[src/rtl/mssd_serial_demux.sv]
// Serial frame decoder: start bit, 2-bit port, 4-bit length, len+1 payload bits, stop bit.
// Payload bits are steered onto one of four registered port outputs with a valid strobe.
module mssd_serial_demux (
  input  logic       clk,
  input  logic       rst,
  input  logic       SerIn,
  output logic       outValid,
  output logic [1:0] pn,
  output logic       error,
  output logic       p3,
  output logic       p2,
  output logic       p1,
  output logic       p0
);

  typedef enum logic [2:0] {
    IDLE,
    PORT,
    LEN,
    DATA,
    STOP
  } state_t;

  state_t      state, state_n;
  logic [1:0]  sub_cnt, sub_cnt_n;
  logic        pn_hi, pn_hi_n;
  logic [1:0]  pn_n;
  logic [2:0]  len_sh, len_sh_n;
  logic [3:0]  data_cnt, data_cnt_n;
  logic [3:0]  p_q, p_n;
  logic        out_valid_n, error_n;

  always_ff @(posedge clk) begin
    if (rst) begin
      state    <= IDLE;
      sub_cnt  <= '0;
      pn_hi    <= 1'b0;
      pn       <= '0;
      len_sh   <= '0;
      data_cnt <= '0;
      p_q      <= '0;
      outValid <= 1'b0;
      error    <= 1'b0;
    end else begin
      state    <= state_n;
      sub_cnt  <= sub_cnt_n;
      pn_hi    <= pn_hi_n;
      pn       <= pn_n;
      len_sh   <= len_sh_n;
      data_cnt <= data_cnt_n;
      p_q      <= p_n;
      outValid <= out_valid_n;
      error    <= error_n;
    end
  end

  always_comb begin
    state_n     = state;
    sub_cnt_n   = sub_cnt;
    pn_hi_n     = pn_hi;
    pn_n        = pn;
    len_sh_n    = len_sh;
    data_cnt_n  = data_cnt;
    p_n         = '0;
    out_valid_n = 1'b0;
    error_n     = 1'b0;
    case (state)
      IDLE: begin
        if (!SerIn) begin
          state_n   = PORT;
          sub_cnt_n = '0;
        end
      end
      PORT: begin
        // pn is only published once both port bits are in, so it holds during the next port field
        if (sub_cnt == 2'd0) begin
          pn_hi_n   = SerIn;
          sub_cnt_n = 2'd1;
        end else begin
          pn_n      = {pn_hi, SerIn};
          sub_cnt_n = '0;
          state_n   = LEN;
        end
      end
      LEN: begin
        if (sub_cnt == 2'd3) begin
          data_cnt_n = {len_sh, SerIn};
          sub_cnt_n  = '0;
          state_n    = DATA;
        end else begin
          len_sh_n  = {len_sh[1:0], SerIn};
          sub_cnt_n = sub_cnt + 2'd1;
        end
      end
      DATA: begin
        // down-counter reaches zero on the last payload bit, so len=15 gives 16 bits without wrap
        out_valid_n = 1'b1;
        p_n[pn]     = SerIn;
        if (data_cnt == 4'd0) begin
          state_n = STOP;
        end else begin
          data_cnt_n = data_cnt - 4'd1;
        end
      end
      STOP: begin
        error_n = ~SerIn;
        state_n = IDLE;
      end
      default: state_n = IDLE;
    endcase
  end

  assign {p3, p2, p1, p0} = p_q;

endmodule

[config.mk]
export PLATFORM = asap7
export DESIGN_NAME = mssd_serial_demux
export DESIGN_NICKNAME = d
export VERILOG_FILES = /design/src/rtl/mssd_serial_demux.sv
export SDC_FILE = /design/constraint.sdc
export NUM_CORES = 1
export LEC_CHECK = 0
export BUFFER_PORTS_ARGS = -buffer_cell BUFx2_ASAP7_75t_R
export CAP_MARGIN = 40
export CORE_MARGIN = 1
export CORE_UTILIZATION = 55
export CORNER = TC
export CTS_BUF_LIST = BUFx8_ASAP7_75t_R
export CTS_CLUSTER_DIAMETER = 40
export DETAILED_ROUTE_END_ITERATION = 12
export GPL_TIMING_DRIVEN = 0
export PLACE_DENSITY_LB_ADDON = 0.25
export SETUP_SLACK_MARGIN = 50.0
export SLEW_MARGIN = 20
export SYNTH_ARGS = -nofsm -noshare
export SYNTH_HDL_FRONTEND = slang
export SYNTH_SLANG_ARGS = --single-unit
[constraint.sdc]
# times in ps, capacitances in fF
create_clock -name clk -period 270 [get_ports clk]
set_input_delay 54 -clock clk [delete_from_list [all_inputs] [get_ports clk]]
set_output_delay 54 -clock clk [all_outputs]
set_load 5 [all_outputs]
==> results of run 1 <==
layer usage:
metal  share of wire  track usage
M2              0.37        0.143
M3              0.50        0.134
M4              0.10       0.0219
M5             0.028       0.0224
M6                 0            0
M7                 0            0
flip-flops by register name, indices dropped and copies added (netlist names):
name,cells
len_sh,3
error,1
state,3
sub_cnt,2
outValid,1
data_cnt,4
pn_hi,1
p_q,4
pn,2
critical path: cells and delay by family (launching register included):
family	cells	cell delay, ps
flops	1	53
compound gates	2	71
simple gates	2	68
buf+inv	1	24
repair_timing:
action,in CTS,in global routing
resized for setup,0,2
setup endpoints to repair,3,15
gates cloned,0,0
hold buffers,0,0
setup buffers,10,4
pin swaps,4,3
power groups by stage:
| stage | clock [mW] | sequential [mW] | combinational (mW) |
|---|---|---|---|
| 2_1_floorplan | 0 | 0.140 | 0.140 |
| 3_3_place_gp | 0 | 0.141 | 0.153 |
| 3_5_place_dp | 0 | 0.142 | 0.154 |
| 4_1_cts | 0.0686 | 0.138 | 0.171 |
| 5_1_grt | 0.0710 | 0.138 | 0.188 |
| 6_report | 0.0679 | 0.137 | 0.181 |
final timing paths:
kind,slack (ps),start,cells after the start,to
worst max-delay path,49,state[1]$_SDFFE_PP0P_,5,state[0]$_SDFFE_PP0P_
worst min-delay path,44,rst,3,data_cnt[3]$_SDFFE_PP0P_
worst max register to register,49,state[1]$_SDFFE_PP0P_,5,state[0]$_SDFFE_PP0P_
worst min register to register,62,pn[0]$_SDFFE_PP0P_,1,p_q[0]$_SDFF_PP0_
Yosys cell counts, types with 2 or more instances:
| cell | n | area (µm²) |
|---|---|---|
| AND5x1_ASAP7_75t_R | 2 | 0.233 |
| AO32x1_ASAP7_75t_R | 2 | 0.233 |
| OA21x2_ASAP7_75t_R | 6 | 0.612 |
| NAND3x1_ASAP7_75t_R | 2 | 0.321 |
| INVx1_ASAP7_75t_R | 18 | 0.787 |
| OAI21x1_ASAP7_75t_R | 2 | 0.233 |
| OA211x2_ASAP7_75t_R | 9 | 1.05 |
| NOR2x1_ASAP7_75t_R | 4 | 0.350 |
| OR3x1_ASAP7_75t_R | 6 | 0.525 |
| AO21x1_ASAP7_75t_R | 4 | 0.350 |
| OR2x2_ASAP7_75t_R | 3 | 0.262 |
| NAND2x1_ASAP7_75t_R | 13 | 1.14 |
| DFFHQNx1_ASAP7_75t_R | 21 | 6.12 |
| AND2x2_ASAP7_75t_R | 4 | 0.350 |
| BUFx6f_ASAP7_75t_R | 4 | 0.583 |
| AND3x1_ASAP7_75t_R | 7 | 0.612 |
cells by family (layout without fill, tap and decap cells):
| kind of cell | Yosys count | in the layout | share of synthesized area |
|---|---|---|---|
| compound gates | 26 | 26 | 0.191 |
| xor+xnor | 1 | 1 | 0.0106 |
| buf+inv | 23 | 51 | 0.0957 |
| flops | 21 | 21 | 0.406 |
| simple gates | 47 | 47 | 0.297 |
cell type report:
class | count | share of cell area
plain buffers | 5 | 0.0349
clock buffers | 3 | 0.0279
clock inverters | 1 | 0.00310
inverters | 18 | 0.0419
multi-input cells | 74 | 0.402
flip-flops and latches | 21 | 0.326
well taps | 38 | 0.0589
repair buffers | 24 | 0.105
==> summary.md, run 1 <==
| Metric | Value |
|---|---|
| Status | finished clean |
| Number of filler cells placed in the layout | 138 |
| Worst hold-check slack | 43.6 ps |
| Seq cells post-synth | 21 |
| Fin Clk Skew | 1.66 ps |
| Clock power share | 0.176 |
| Die Footprint | 52.3 µm² |
| Post-DP HPWL | 170 µm |
| Slew at the pin closest to its max-slew limit | 48.0 ps |
| M4 layer wire length in the routed design | 26 µm |
| Final Hold Vio Count | 0 |
| NetSw | 0.126 mW |
| MaxCap Viol Count | 0 |
| Syn Inst Count | 118 |
| Routed len/inst | 1.37 µm |
| Share of the cycle needed by the critical path after routing | 0.818 |
| Area of the mapped netlist | 15.1 µm² |
| Horizontal die dimension | 7.24 µm |
| Placeable core region | 26.6 µm² |
| I/O pin count | 11 |
| GRT Total Usage | 0.0658 |
| Antenna-violating nets left | 0 |
| Final max-slew violation count | 0 |
| Internal power | 0.260 mW |
| DRC violations left | 0 |
| Count of unique library cells instantiated by Yosys | 27 |
| WL final | 252 µm |
| Crit start category | flip-flop |
| Number of standard cells in the layout, taps in and fillers out | 184 |
| Required arrival time at the worst endpoint | 311 ps |
| Final design utilization | 0.707 |
| Detailed Route Iter0 Violations | 34 |
| Switching power as a share of total power | 0.326 |
| Final GP Congestion | 0.465 |
| Footprint of the multi-input gates | 7.57 µm² |
| Pwr/cell area | 20,500 nW/µm² |
| Largest net degree at the start of global routing | 13 |
| Clk Tree Root Cell | BUFx8_ASAP7_75t_R |
| Commonest cells after routing, fill and taps aside | DFFHQNx1_ASAP7_75t_R (21), INVx1_ASAP7_75t_R (18), NAND2x1_ASAP7_75t_R (13), BUFx3_ASAP7_75t_R (13), BUFx2_ASAP7_75t_R (11) |
| Buffers from clock root to sink, at most | 2 |
| Final nets | 150 |
| Proportion of power drawn by flip-flops and latches | 0.355 |
| Start-to-end type of the worst setup path | flip-flop to flip-flop |
| Clk sink count | 21 |
| Highest-delay cell along the critical path | DFFHQNx1_ASAP7_75t_R |
| Effective utilization at floorplan | 0.567 |
| Global-route wire length before repair | 437 µm |
| Clock slew at reported path FFs | 15 ps |
| Min Clock Period, post-route | 221 ps |
| Final Instance Area | 18.8 µm² |
| Source-to-sink clock delay at the later pin of the worst-skew pair | 45 ps |
| Endpoint arrival time on the critical path | 261 ps |
| Antenna diode instance count | 0 |
| Part of the total power dissipated in combinational logic | 0.469 |
| Number of buffers inserted during clock tree synthesis | 3 |
| Count of input and output buffers | 10 |
| Height of the die | 7.24 µm |
| Signed area change from the synthesized netlist to the final layout | 24.8% |
| Worst supply voltage drop on vdd | 9560 µV |
| Standard cell area after detailed placement | 16.9 µm² |
| Count of endpoints failing setup in the final report | 0 |
| Proportion of layout cells with a drive suffix above 1 | 0.418 |
| Maximum fanout encountered on the critical timing path | 5 |
| Synth warn | 1 |
| Unrepaired setup endpoints after global routing | yes |
| Primary FF master, synth | DFFHQNx1_ASAP7_75t_R |
| Placement row count | 19 |
| Inst Count DP | 166 |
| Number of global-route vias before repair | 1,023 |
| Min-delay worst type | input port to flip-flop |
| Rel. slew slack | 0.850 |
| Total length of routed M3 wires | 125 µm |
| Net count after synthesis | 121 |
| Async set or reset register ratio after synthesis | 0 |
| Sum of overflow across all layers after global routing | 0 |
| First-pass DRT Iterations | 2 |
| Kind of end point of the critical path | flip-flop |
| Overall power consumption | 0.385 mW |
| Deepest level of the CTS H-tree | 1 |
| Worst stage delay on the critical path | 53 ps |
| Post-Place Setup Slack | 34.9 ps |
| Via density | 5.97 |
| Sequence of cells on the critical path | BUFx6f > OR2x2 > OR3x2 > OA211x2 > AO32x1 |
| Fmax | 4530 MHz |
| Area taken by flip-flops and latches | 6.12 µm² |
| Final TNS setup | 0 ps |
| Leakage power | 18.9 nW |
| DRT M2 WL | 93 µm |
| Post-synthesis sequential area ratio | 0.406 |
| Total number of vias | 1,098 |
| Leading cell type in the layout, fill and taps excluded | DFFHQNx1_ASAP7_75t_R |
| CTS tree | done |
| Final critical-path setup slack | 49.2 ps |
| Mean post-synth cell area | 0.128 µm² |
No activity file was read; power rests on OpenSTA's default activity.
==> run 2: changes to the inputs <==
--- a/config.mk
+++ b/config.mk
@@ -5,10 +5,11 @@
 export SDC_FILE = /design/constraint.sdc
 export NUM_CORES = 1
 export LEC_CHECK = 0
+export ABC_AREA = 1
 export BUFFER_PORTS_ARGS = -buffer_cell BUFx2_ASAP7_75t_R
 export CAP_MARGIN = 40
 export CORE_MARGIN = 1
-export CORE_UTILIZATION = 55
+export CORE_UTILIZATION = 54
 export CORNER = TC
 export CTS_BUF_LIST = BUFx8_ASAP7_75t_R
 export CTS_CLUSTER_DIAMETER = 40
==> constraint.sdc (replaced) <==
# times in ps, capacitances in fF
create_clock -name clk -period 190 [get_ports clk]
set_input_delay 38 -clock clk [delete_from_list [all_inputs] [get_ports clk]]
set_output_delay 38 -clock clk [all_outputs]
set_load 5 [all_outputs]
==> run 2 against run 1 <==
Effect of this change: the flow now finishes with violations (negative setup slack); via count is 2.4% higher; cell area rose by 13%; total power up 59%; synthesized cell count increased by 3.4%; critical path type unchanged; critical path depth is 1 higher; combinational power increased by 74%; non-clock buffer count grew 8.
==> summary.md, run 2 <==
| Metric | Value |
|---|---|
| Slew at the pin closest to its max-slew limit | 60.8 ps (+12.9 ps) |
| Net count after synthesis | 125 (+3.3%) |
| Sum of overflow across all layers after global routing | 0 (unchanged) |
| Cell mode on critical path | NOR2x1_ASAP7_75t_R |
| Post-Place Setup Slack | -50.5 ps (-85.4 ps) |
| Final critical-path setup slack | -35.4 ps (-84.6 ps) |
| Terminus of the critical flop-to-flop path | data_cnt[2]$_SDFFE_PP0P_ |
| Pwr/cell area | 28,900 nW/µm² (+41%) |
| Commonest cells after routing, fill and taps aside | BUFx3_ASAP7_75t_R (28), DFFHQNx1_ASAP7_75t_R (20), INVx1_ASAP7_75t_R (13), NAND2x1_ASAP7_75t_R (12) |
| Share of the cycle needed by the critical path after routing | 1.19 (+0.369) |
| Source-to-sink clock delay at the later pin of the worst-skew pair | 45 ps (about the same) |
| Signed area change from the synthesized netlist to the final layout | 36.0% |
| Antenna diode instance count | 0 (unchanged) |
| Kind of end point of the critical path | flip-flop |
| Number of global-route vias before repair | 1,093 (+6.8%) |
| Antenna-violating nets left | 0 (unchanged) |
| Clock slew at reported path FFs | 16 ps (about the same) |
| Seq cells post-synth | 21 (unchanged) |
| Required arrival time at the worst endpoint | 232 ps (-79 ps) |
| Post-DP HPWL | 178 µm (+4.3%) |
| Clk sink count | 21 (unchanged) |
| Placement row count | 19 (unchanged) |
| Proportion of layout cells with a drive suffix above 1 | 0.435 (+0.0170) |
| Syn Inst Count | 122 (+3.4%) |
| Number of cells on the worst reg-to-reg path | 6 (+1) |
| Effective utilization at floorplan | 0.574 (+0.00666) |
| Number of buffers inserted during clock tree synthesis | 3 (unchanged) |
| Global-route wire length before repair | 457 µm (+4.6%) |
| Fraction of synthesized cell area taken by the top area cell type | 0.393 (-0.0129) |
| Dominant cell type by area after synthesis | DFFHQNx1_ASAP7_75t_R |
| Synth warn | 1 (unchanged) |
| Clk Tree Root Cell | BUFx8_ASAP7_75t_R |
| Launch point of the worst reg-to-reg path | state[2]$_SDFFE_PP0P_ |
| Min-delay worst type | input port to flip-flop |
| Number of filler cells placed in the layout | 105 (-24%) |
| Launch instance of the worst min-delay path | rst |
| Highest-delay cell along the critical path | DFFHQNx1_ASAP7_75t_R |
| Placeable core region | 27.1 µm² (+2.1%) |
| Status | finished, violations left |
| Maximum fanout encountered on the critical timing path | 5 (unchanged) |
| Overall power consumption | 0.612 mW (+59%) |
| Final GP Congestion | 0.472 (+1.4%) |
| Count of hold buffers inserted by post-cts repair | 0 (unchanged) |
| Deepest level of the CTS H-tree | 1 (unchanged) |
| Primary FF master, synth | DFFHQNx1_ASAP7_75t_R |
| Final max-slew violation count | 0 (unchanged) |
| I/O pin count | 11 (unchanged) |
| R2R Setup Slk | -35 ps (-85 ps) |
| MaxCap Viol Count | 0 (unchanged) |
| Rel. slew slack | 0.810 (-0.0402) |
| Horizontal die dimension | 7.37 µm (+1.9%) |
| Inst Count DP | 170 (+2.4%) |
| Via density | 5.65 (-5.3%) |
| Final TNS setup | -461 ps (-461 ps) |
| Count of endpoints failing setup in the final report | 20 (+20) |
| Min Clock Period, post-route | 225 ps (+4.61 ps) |
| Fin Clk Skew | 1.89 ps (+0.225 ps) |
| Final nets | 165 (+10%) |
| Mean post-synth cell area | 0.128 µm² (-0.10%) |
| Area of the mapped netlist | 15.6 µm² (+3.3%) |
| Unrepaired setup endpoints after global routing | yes |
| Leakage power | 21.6 nW (+14%) |
| Post-synthesis sequential area ratio | 0.393 (-0.0129) |
| Largest net degree at the start of global routing | 13 (unchanged) |
| Start-to-end type of the worst setup path | flip-flop to flip-flop |
| Detailed Route Iter0 Violations | 1 (-97%) |
| Sequence of cells on the critical path | INVx1 > OR3x2 > NOR2x1 > NOR2x1 > NOR2x1 > NOR2x2 |
| Cell types with the highest counts after synthesis | DFFHQNx1_ASAP7_75t_R (21), INVx1_ASAP7_75t_R (18), NAND2x1_ASAP7_75t_R (13), NOR2x1_ASAP7_75t_R (13), AOI21x1_ASAP7_75t_R (10) |
| Biggest regs | data_cnt: 4 flops, p_q: 4 flops |
| Library cell with the highest instance count after synthesis | DFFHQNx1_ASAP7_75t_R |
| DRC violations left | 0 (unchanged) |
| Total number of vias | 1,124 (+2.4%) |
| Leading cell type in the layout, fill and taps excluded | BUFx3_ASAP7_75t_R |
| Violated checks | negative setup slack |
| Final Hold Vio Count | 0 (unchanged) |
| Fmax | 4440 MHz (-2.0%) |
| Number of standard cells in the layout, taps in and fillers out | 199 (+8.2%) |
| Hold Path Sink | outValid$_SDFF_PP0_ |
| Routed len/inst | 1.41 µm (+2.7%) |
| First-pass DRT Iterations | 2 (unchanged) |
| GRT Total Usage | 0.0667 (+0.000881) |
| Async set or reset register ratio after synthesis | 0 (unchanged) |
| Worst supply voltage drop on vdd | 15,400 µV (+61%) |
| Crit start category | flip-flop |
| Die Footprint | 54.3 µm² (+3.7%) |
| CTS tree | done |
| Worst stage delay on the critical path | 71 ps (+18 ps) |
| Count of unique library cells instantiated by Yosys | 26 (-3.7%) |
| Number of stages on the worst hold path | 2 (-1) |
| Count of input and output buffers | 10 (unchanged) |
| Height of the die | 7.37 µm (+1.9%) |
| Endpoint arrival time on the critical path | 267 ps (+6 ps) |
| WL final | 280 µm (+11%) |
| Buffers from clock root to sink, at most | 2 (unchanged) |
| Most area-consuming cells after synthesis | DFFHQNx1_ASAP7_75t_R (39%), AOI21x1_ASAP7_75t_R (7.5%), NAND2x1_ASAP7_75t_R (7.3%) |
## run 2: cell count changes after synthesis, moves of 3 or more
cell and delta:
AND4x1_ASAP7_75t_R +3, AND2x2_ASAP7_75t_R -3, AO21x1_ASAP7_75t_R +3, OAI21x1_ASAP7_75t_R +5, NOR2x1_ASAP7_75t_R +9, OA21x2_ASAP7_75t_R -4, AOI21x1_ASAP7_75t_R +9, OA211x2_ASAP7_75t_R -9
OR3x1_ASAP7_75t_R -5, BUFx6f_ASAP7_75t_R -3, NOR2x2_ASAP7_75t_R +3, AND3x1_ASAP7_75t_R -4
## run 2: metrics by stage
| stage | hold WS [ps] | instance area (µm²) | utilization |
|---|---|---|---|
| 2_1_floorplan | 36.0 | 15.6 | - |
| 3_3_place_gp | 52.6 | 17.4 | 0.642 |
| 3_5_place_dp | 53.6 | 17.4 | 0.642 |
| 4_1_cts | 12.9 | 20.5 | 0.755 |
| 5_1_grt | 15.3 | 21.2 | 0.780 |
| 6_report | 13.7 | 21.2 | 0.780 |
## run 2: cell type report
class,instances,area (µm²),share of cell area
buffer,2,0.219,0.0103
clock inverter,1,0.0583,0.00275
multi-input combinational,77,8.68,0.410
clock buffer,3,0.525,0.0248
sequential,21,6.14,0.290
timing repair buffer,35,3.32,0.157
inverter,22,1.12,0.0530
tap,38,1.11,0.0523
## run 2: repair_timing
item                       in CTS  in global routing
pin swaps                      14                  7
hold endpoints to repair        0                  0
setup endpoints to repair      29                 29
gates resized for setup        14                  9
setup buffers                  22                  3
## run 2: per-layer routing
metal,GRT usage,wire [µm],vias up
M1,-,-,465
M2,0.145,107,597
M3,0.141,141,53
M4,0.0152,23,9
M5,0.0220,8,0
M6,0,0,0
M7,0,0,-
## run 2: worst max-delay path: cells and delay by family, from the launching register on
kind / cells / cell delay, ps
buffers and inverters: 1 / 24
flip-flops: 1 / 71
AND/OR/NAND/NOR: 5 / 125
## run 2: kinds of logic (layout without fill, tap and decap cells)
group / Yosys count / after routing / synth area share
and+or+nand+nor: 48 / 48 / 0.314
AOI/OAI and AO/OA: 27 / 27 / 0.191
buffers and inverters: 24 / 63 / 0.0815
DFF: 21 / 21 / 0.393
xor gates and xnor gates: 2 / 2 / 0.0206
## run 2: worst max-delay path by stage
stage,from,to,slack [ps],depth (start not counted)
floorplan,state[1]$_SDFFE_PP0P_,data_cnt[2]$_SDFFE_PP0P_,-39,7
global placement,state[1]$_SDFFE_PP0P_,data_cnt[2]$_SDFFE_PP0P_,-49,7
detailed placement,state[1]$_SDFFE_PP0P_,state[0]$_SDFFE_PP0P_,-51,7
CTS,state[1]$_SDFFE_PP0P_,data_cnt[2]$_SDFFE_PP0P_,-35,6
global route,state[2]$_SDFFE_PP0P_,data_cnt[2]$_SDFFE_PP0P_,-42,6
finish,state[2]$_SDFFE_PP0P_,data_cnt[2]$_SDFFE_PP0P_,-35,6
## run 2: report_power, final
group / total, mW / switching (mW) / internal (mW)
logic: 0.315 / 0.165 / 0.150
clock network: 0.0977 / 0.0426 / 0.0552
registers: 0.199 / 0.0236 / 0.175
==> run 3: changes to the inputs <==
--- a/config.mk
+++ b/config.mk
@@ -5,7 +5,6 @@
 export SDC_FILE = /design/constraint.sdc
 export NUM_CORES = 1
 export LEC_CHECK = 0
-export ABC_AREA = 1
 export BUFFER_PORTS_ARGS = -buffer_cell BUFx2_ASAP7_75t_R
 export CAP_MARGIN = 40
 export CORE_MARGIN = 1
==> run 3 against run 2 <==
Effect of this change: the flow still finishes with violations (negative setup slack); wire length grew 5.4%; utilization shrank 2.1 points; sequential share of layout area rose by 1.0 points; setup slack better by 7.1 ps; critical path depth shrank 2; via count is 3.2% higher; non-clock buffer count fell by 1; cell area fell by 3.7%; clock power barely moved; highest routed layer unchanged.
==> summary.md, run 3 (synthesis gave the netlist of run 1 again) <==
| Metric | Value |
|---|---|
| Start-to-end type of the worst setup path | flip-flop to flip-flop |
| Via density | 6.07 (+7.5%) |
| Final Hold Vio Count | 0 (unchanged) |
| Final GP Congestion | 0.474 (+0.42%) |
| Fmax | 4580 MHz (+3.3%) |
| Uppermost signal routing layer after detailed routing | M5 |
| Inst Count DP | 166 (-2.4%) |
| Number of global-route vias before repair | 1,090 (-0.27%) |
| Maximum fanout encountered on the critical timing path | 4 (-1) |
| Part of the total power dissipated in combinational logic | 0.517 (+0.002) |
| Crit start category | flip-flop |
| Buffers from clock root to sink, at most | 2 (unchanged) |
| Proportion of layout cells with a drive suffix above 1 | 0.484 (+0.0489) |
| Sum of overflow across all layers after global routing | 0 (unchanged) |
| Final design utilization | 0.759 (-0.0213) |
| Placeable core region | 26.9 µm² (-1.0%) |
| Clk Tree Root Cell | BUFx8_ASAP7_75t_R |
| Required arrival time at the worst endpoint | 233 ps (about the same) |
| Standard cell area after detailed placement | 17.5 µm² (+0.25%) |
| MaxCap Viol Count | 0 (unchanged) |
| Leading cell type in the layout, fill and taps excluded | BUFx3_ASAP7_75t_R |
| Clock slew at reported path FFs | 16 ps (about the same) |
| Min Clock Period, post-route | 218 ps (-7.10 ps) |
| Number of filler cells placed in the layout | 111 (+5.7%) |
| Kind of end point of the critical path | flip-flop |
| Footprint of the multi-input gates | 8.03 µm² (-7.4%) |
| Status | finished, violations left |
| Largest net degree at the start of global routing | 13 (unchanged) |
| Total number of vias | 1,160 (+3.2%) |
| Global-route wire length before repair | 477 µm (+4.4%) |
| Slew at the pin closest to its max-slew limit | 57.1 ps (-3.73 ps) |
| WL final | 295 µm (+5.4%) |
| Sequence of cells on the critical path | OR2x2 > OR3x2 > OA211x2 > AO32x1 |
| Leakage power | 22.0 nW (+1.8%) |
| Endpoint arrival time on the critical path | 261 ps (-6 ps) |
| Worst supply voltage drop on vdd | 14,900 µV (-3.1%) |
| Worst setup path startpoint | state[0]$_SDFFE_PP0P_ |
| Source-to-sink clock delay at the later pin of the worst-skew pair | 45 ps (about the same) |
| Final critical-path setup slack | -28.3 ps (+7.10 ps) |
| Final TNS setup | -353 ps (+108 ps) |
| Post-DP HPWL | 176 µm (-1.0%) |
| Area taken by flip-flops and latches | 6.12 µm² (-0.24%) |
| Share of the cycle needed by the critical path after routing | 1.15 (-0.0374) |
| Count of input and output buffers | 10 (unchanged) |
| NetSw | 0.197 mW (-15%) |
| I/O pin count | 11 (unchanged) |
| Signed area change from the synthesized netlist to the final layout | 35.2% |
| Horizontal die dimension | 7.28 µm (-1.2%) |
| CTS tree | done |
| Final nets | 157 (-4.8%) |
| Clk sink count | 21 (unchanged) |
| Final max-slew violation count | 0 (unchanged) |
| Count of endpoints failing setup in the final report | 19 (-5.0%) |
| Routed len/inst | 1.54 µm (+9.8%) |
| Number of standard cells in the layout, taps in and fillers out | 191 (-4.0%) |
| Deepest level of the CTS H-tree | 1 (unchanged) |
| Number of buffers inserted during clock tree synthesis | 3 (unchanged) |
| Die Footprint | 53.0 µm² (-2.3%) |
| Launch instance of the worst min-delay path | rst |
| Proportion of power drawn by flip-flops and latches | 0.321 (-0.004) |
| Detailed Route Iter0 Violations | 21 (+20) |
| Effective utilization at floorplan | 0.561 (-0.0125) |
| Unrepaired setup endpoints after global routing | yes |
| Post-Place Setup Slack | -46.4 ps (+4.07 ps) |
| First-pass DRT Iterations | 2 (unchanged) |
| Rel. slew slack | 0.822 (+0.0117) |
| Switching power as a share of total power | 0.325 (-0.0534) |
| Highest-delay cell along the critical path | DFFHQNx1_ASAP7_75t_R |
| DRC violations left | 0 (unchanged) |
| Antenna-violating nets left | 0 (unchanged) |
| Height of the die | 7.28 µm (-1.2%) |
| Final Instance Area | 20.4 µm² (-3.7%) |
| Total length of routed M3 wires | 155 µm (+9.9%) |
| Antenna diode instance count | 0 (unchanged) |
| Clock power share | 0.162 (+0.002) |
| GRT Total Usage | 0.0724 (+0.00578) |
| Placement row count | 19 (unchanged) |
| M4 layer wire length in the routed design | 23 µm (unchanged) |
| Internal power | 0.409 mW (+7.7%) |
| Violated checks | negative setup slack |
| Min-delay worst type | input port to flip-flop |
| Commonest cells after routing, fill and taps aside | BUFx3_ASAP7_75t_R (23), DFFHQNx1_ASAP7_75t_R (21), INVx1_ASAP7_75t_R (16), NAND2x1_ASAP7_75t_R (11), BUFx6f_ASAP7_75t_R (10) |
| DRT M2 WL | 107 µm (unchanged) |
| Worst stage delay on the critical path | 67 ps (-5 ps) |
| Fin Clk Skew | 1.91 ps (+0.0292 ps) |
| Biggest regs | data_cnt: 4 flops, p_q: 4 flops |
| Launch point of the worst reg-to-reg path | state[0]$_SDFFE_PP0P_ |
| Pwr/cell area | 29,700 nW/µm² (+3.0%) |
## run 3: area by class of cell
type | count | share of cell area
inverter | 18 | 0.0415
sequential | 21 | 0.300
buffer | 5 | 0.0322
clock buffer | 3 | 0.0258
multi-input combinational | 74 | 0.394
tap | 38 | 0.0544
clock inverter | 1 | 0.00286
timing repair buffer | 31 | 0.149
## run 3: repair_timing
| item | in CTS | in global routing |
|---|---|---|
| resized for setup | 10 | 7 |
| setup buffers | 17 | 4 |
| hold buffers | 0 | 0 |
| pin swaps | 16 | 4 |
| setup endpoints to repair | 29 | 29 |
## run 3: critical path, delay by kind of cell, from the launching register on
kind | cells | cell delay [ps]
AO/OA/AOI/OAI | 2 | 72
flip-flops | 1 | 67
AND/OR/NAND/NOR | 2 | 76
## run 3: final timing paths
kind | slack [ps] | to | cells past startpoint
setup / recovery | -28 | state[0]$_SDFFE_PP0P_ | 4
hold / removal | 28 | data_cnt[3]$_SDFFE_PP0P_ | 3
setup reg to reg | -28 | state[0]$_SDFFE_PP0P_ | 4
hold reg to reg | 74 | data_cnt[3]$_SDFFE_PP0P_ | 2
## run 3: through the flow
step	hold WS (ps)	power, mW
floorplan	47.2	0.409
global placement	65.2	0.428
detailed placement	65.2	0.431
CTS	26.4	0.585
global route	29.5	0.623
finish	27.9	0.606
## run 3: power groups by stage
| stage | logic [mW] | registers (mW) | clock network [mW] |
|---|---|---|---|
| after global routing | 0.325 | 0.196 | 0.102 |
| after global placement | 0.226 | 0.202 | 0 |
| after detailed placement | 0.229 | 0.202 | 0 |
| after floorplan | 0.208 | 0.200 | 0 |
| after CTS | 0.292 | 0.195 | 0.0978 |
| final | 0.313 | 0.195 | 0.0980 |
## run 3: routing by layer
metal,GRT usage,up-vias
M1,-,473
M6,0,0
M3,0.158,58
M4,0.0171,14
M5,0.0241,0
M7,0,-
M2,0.152,615
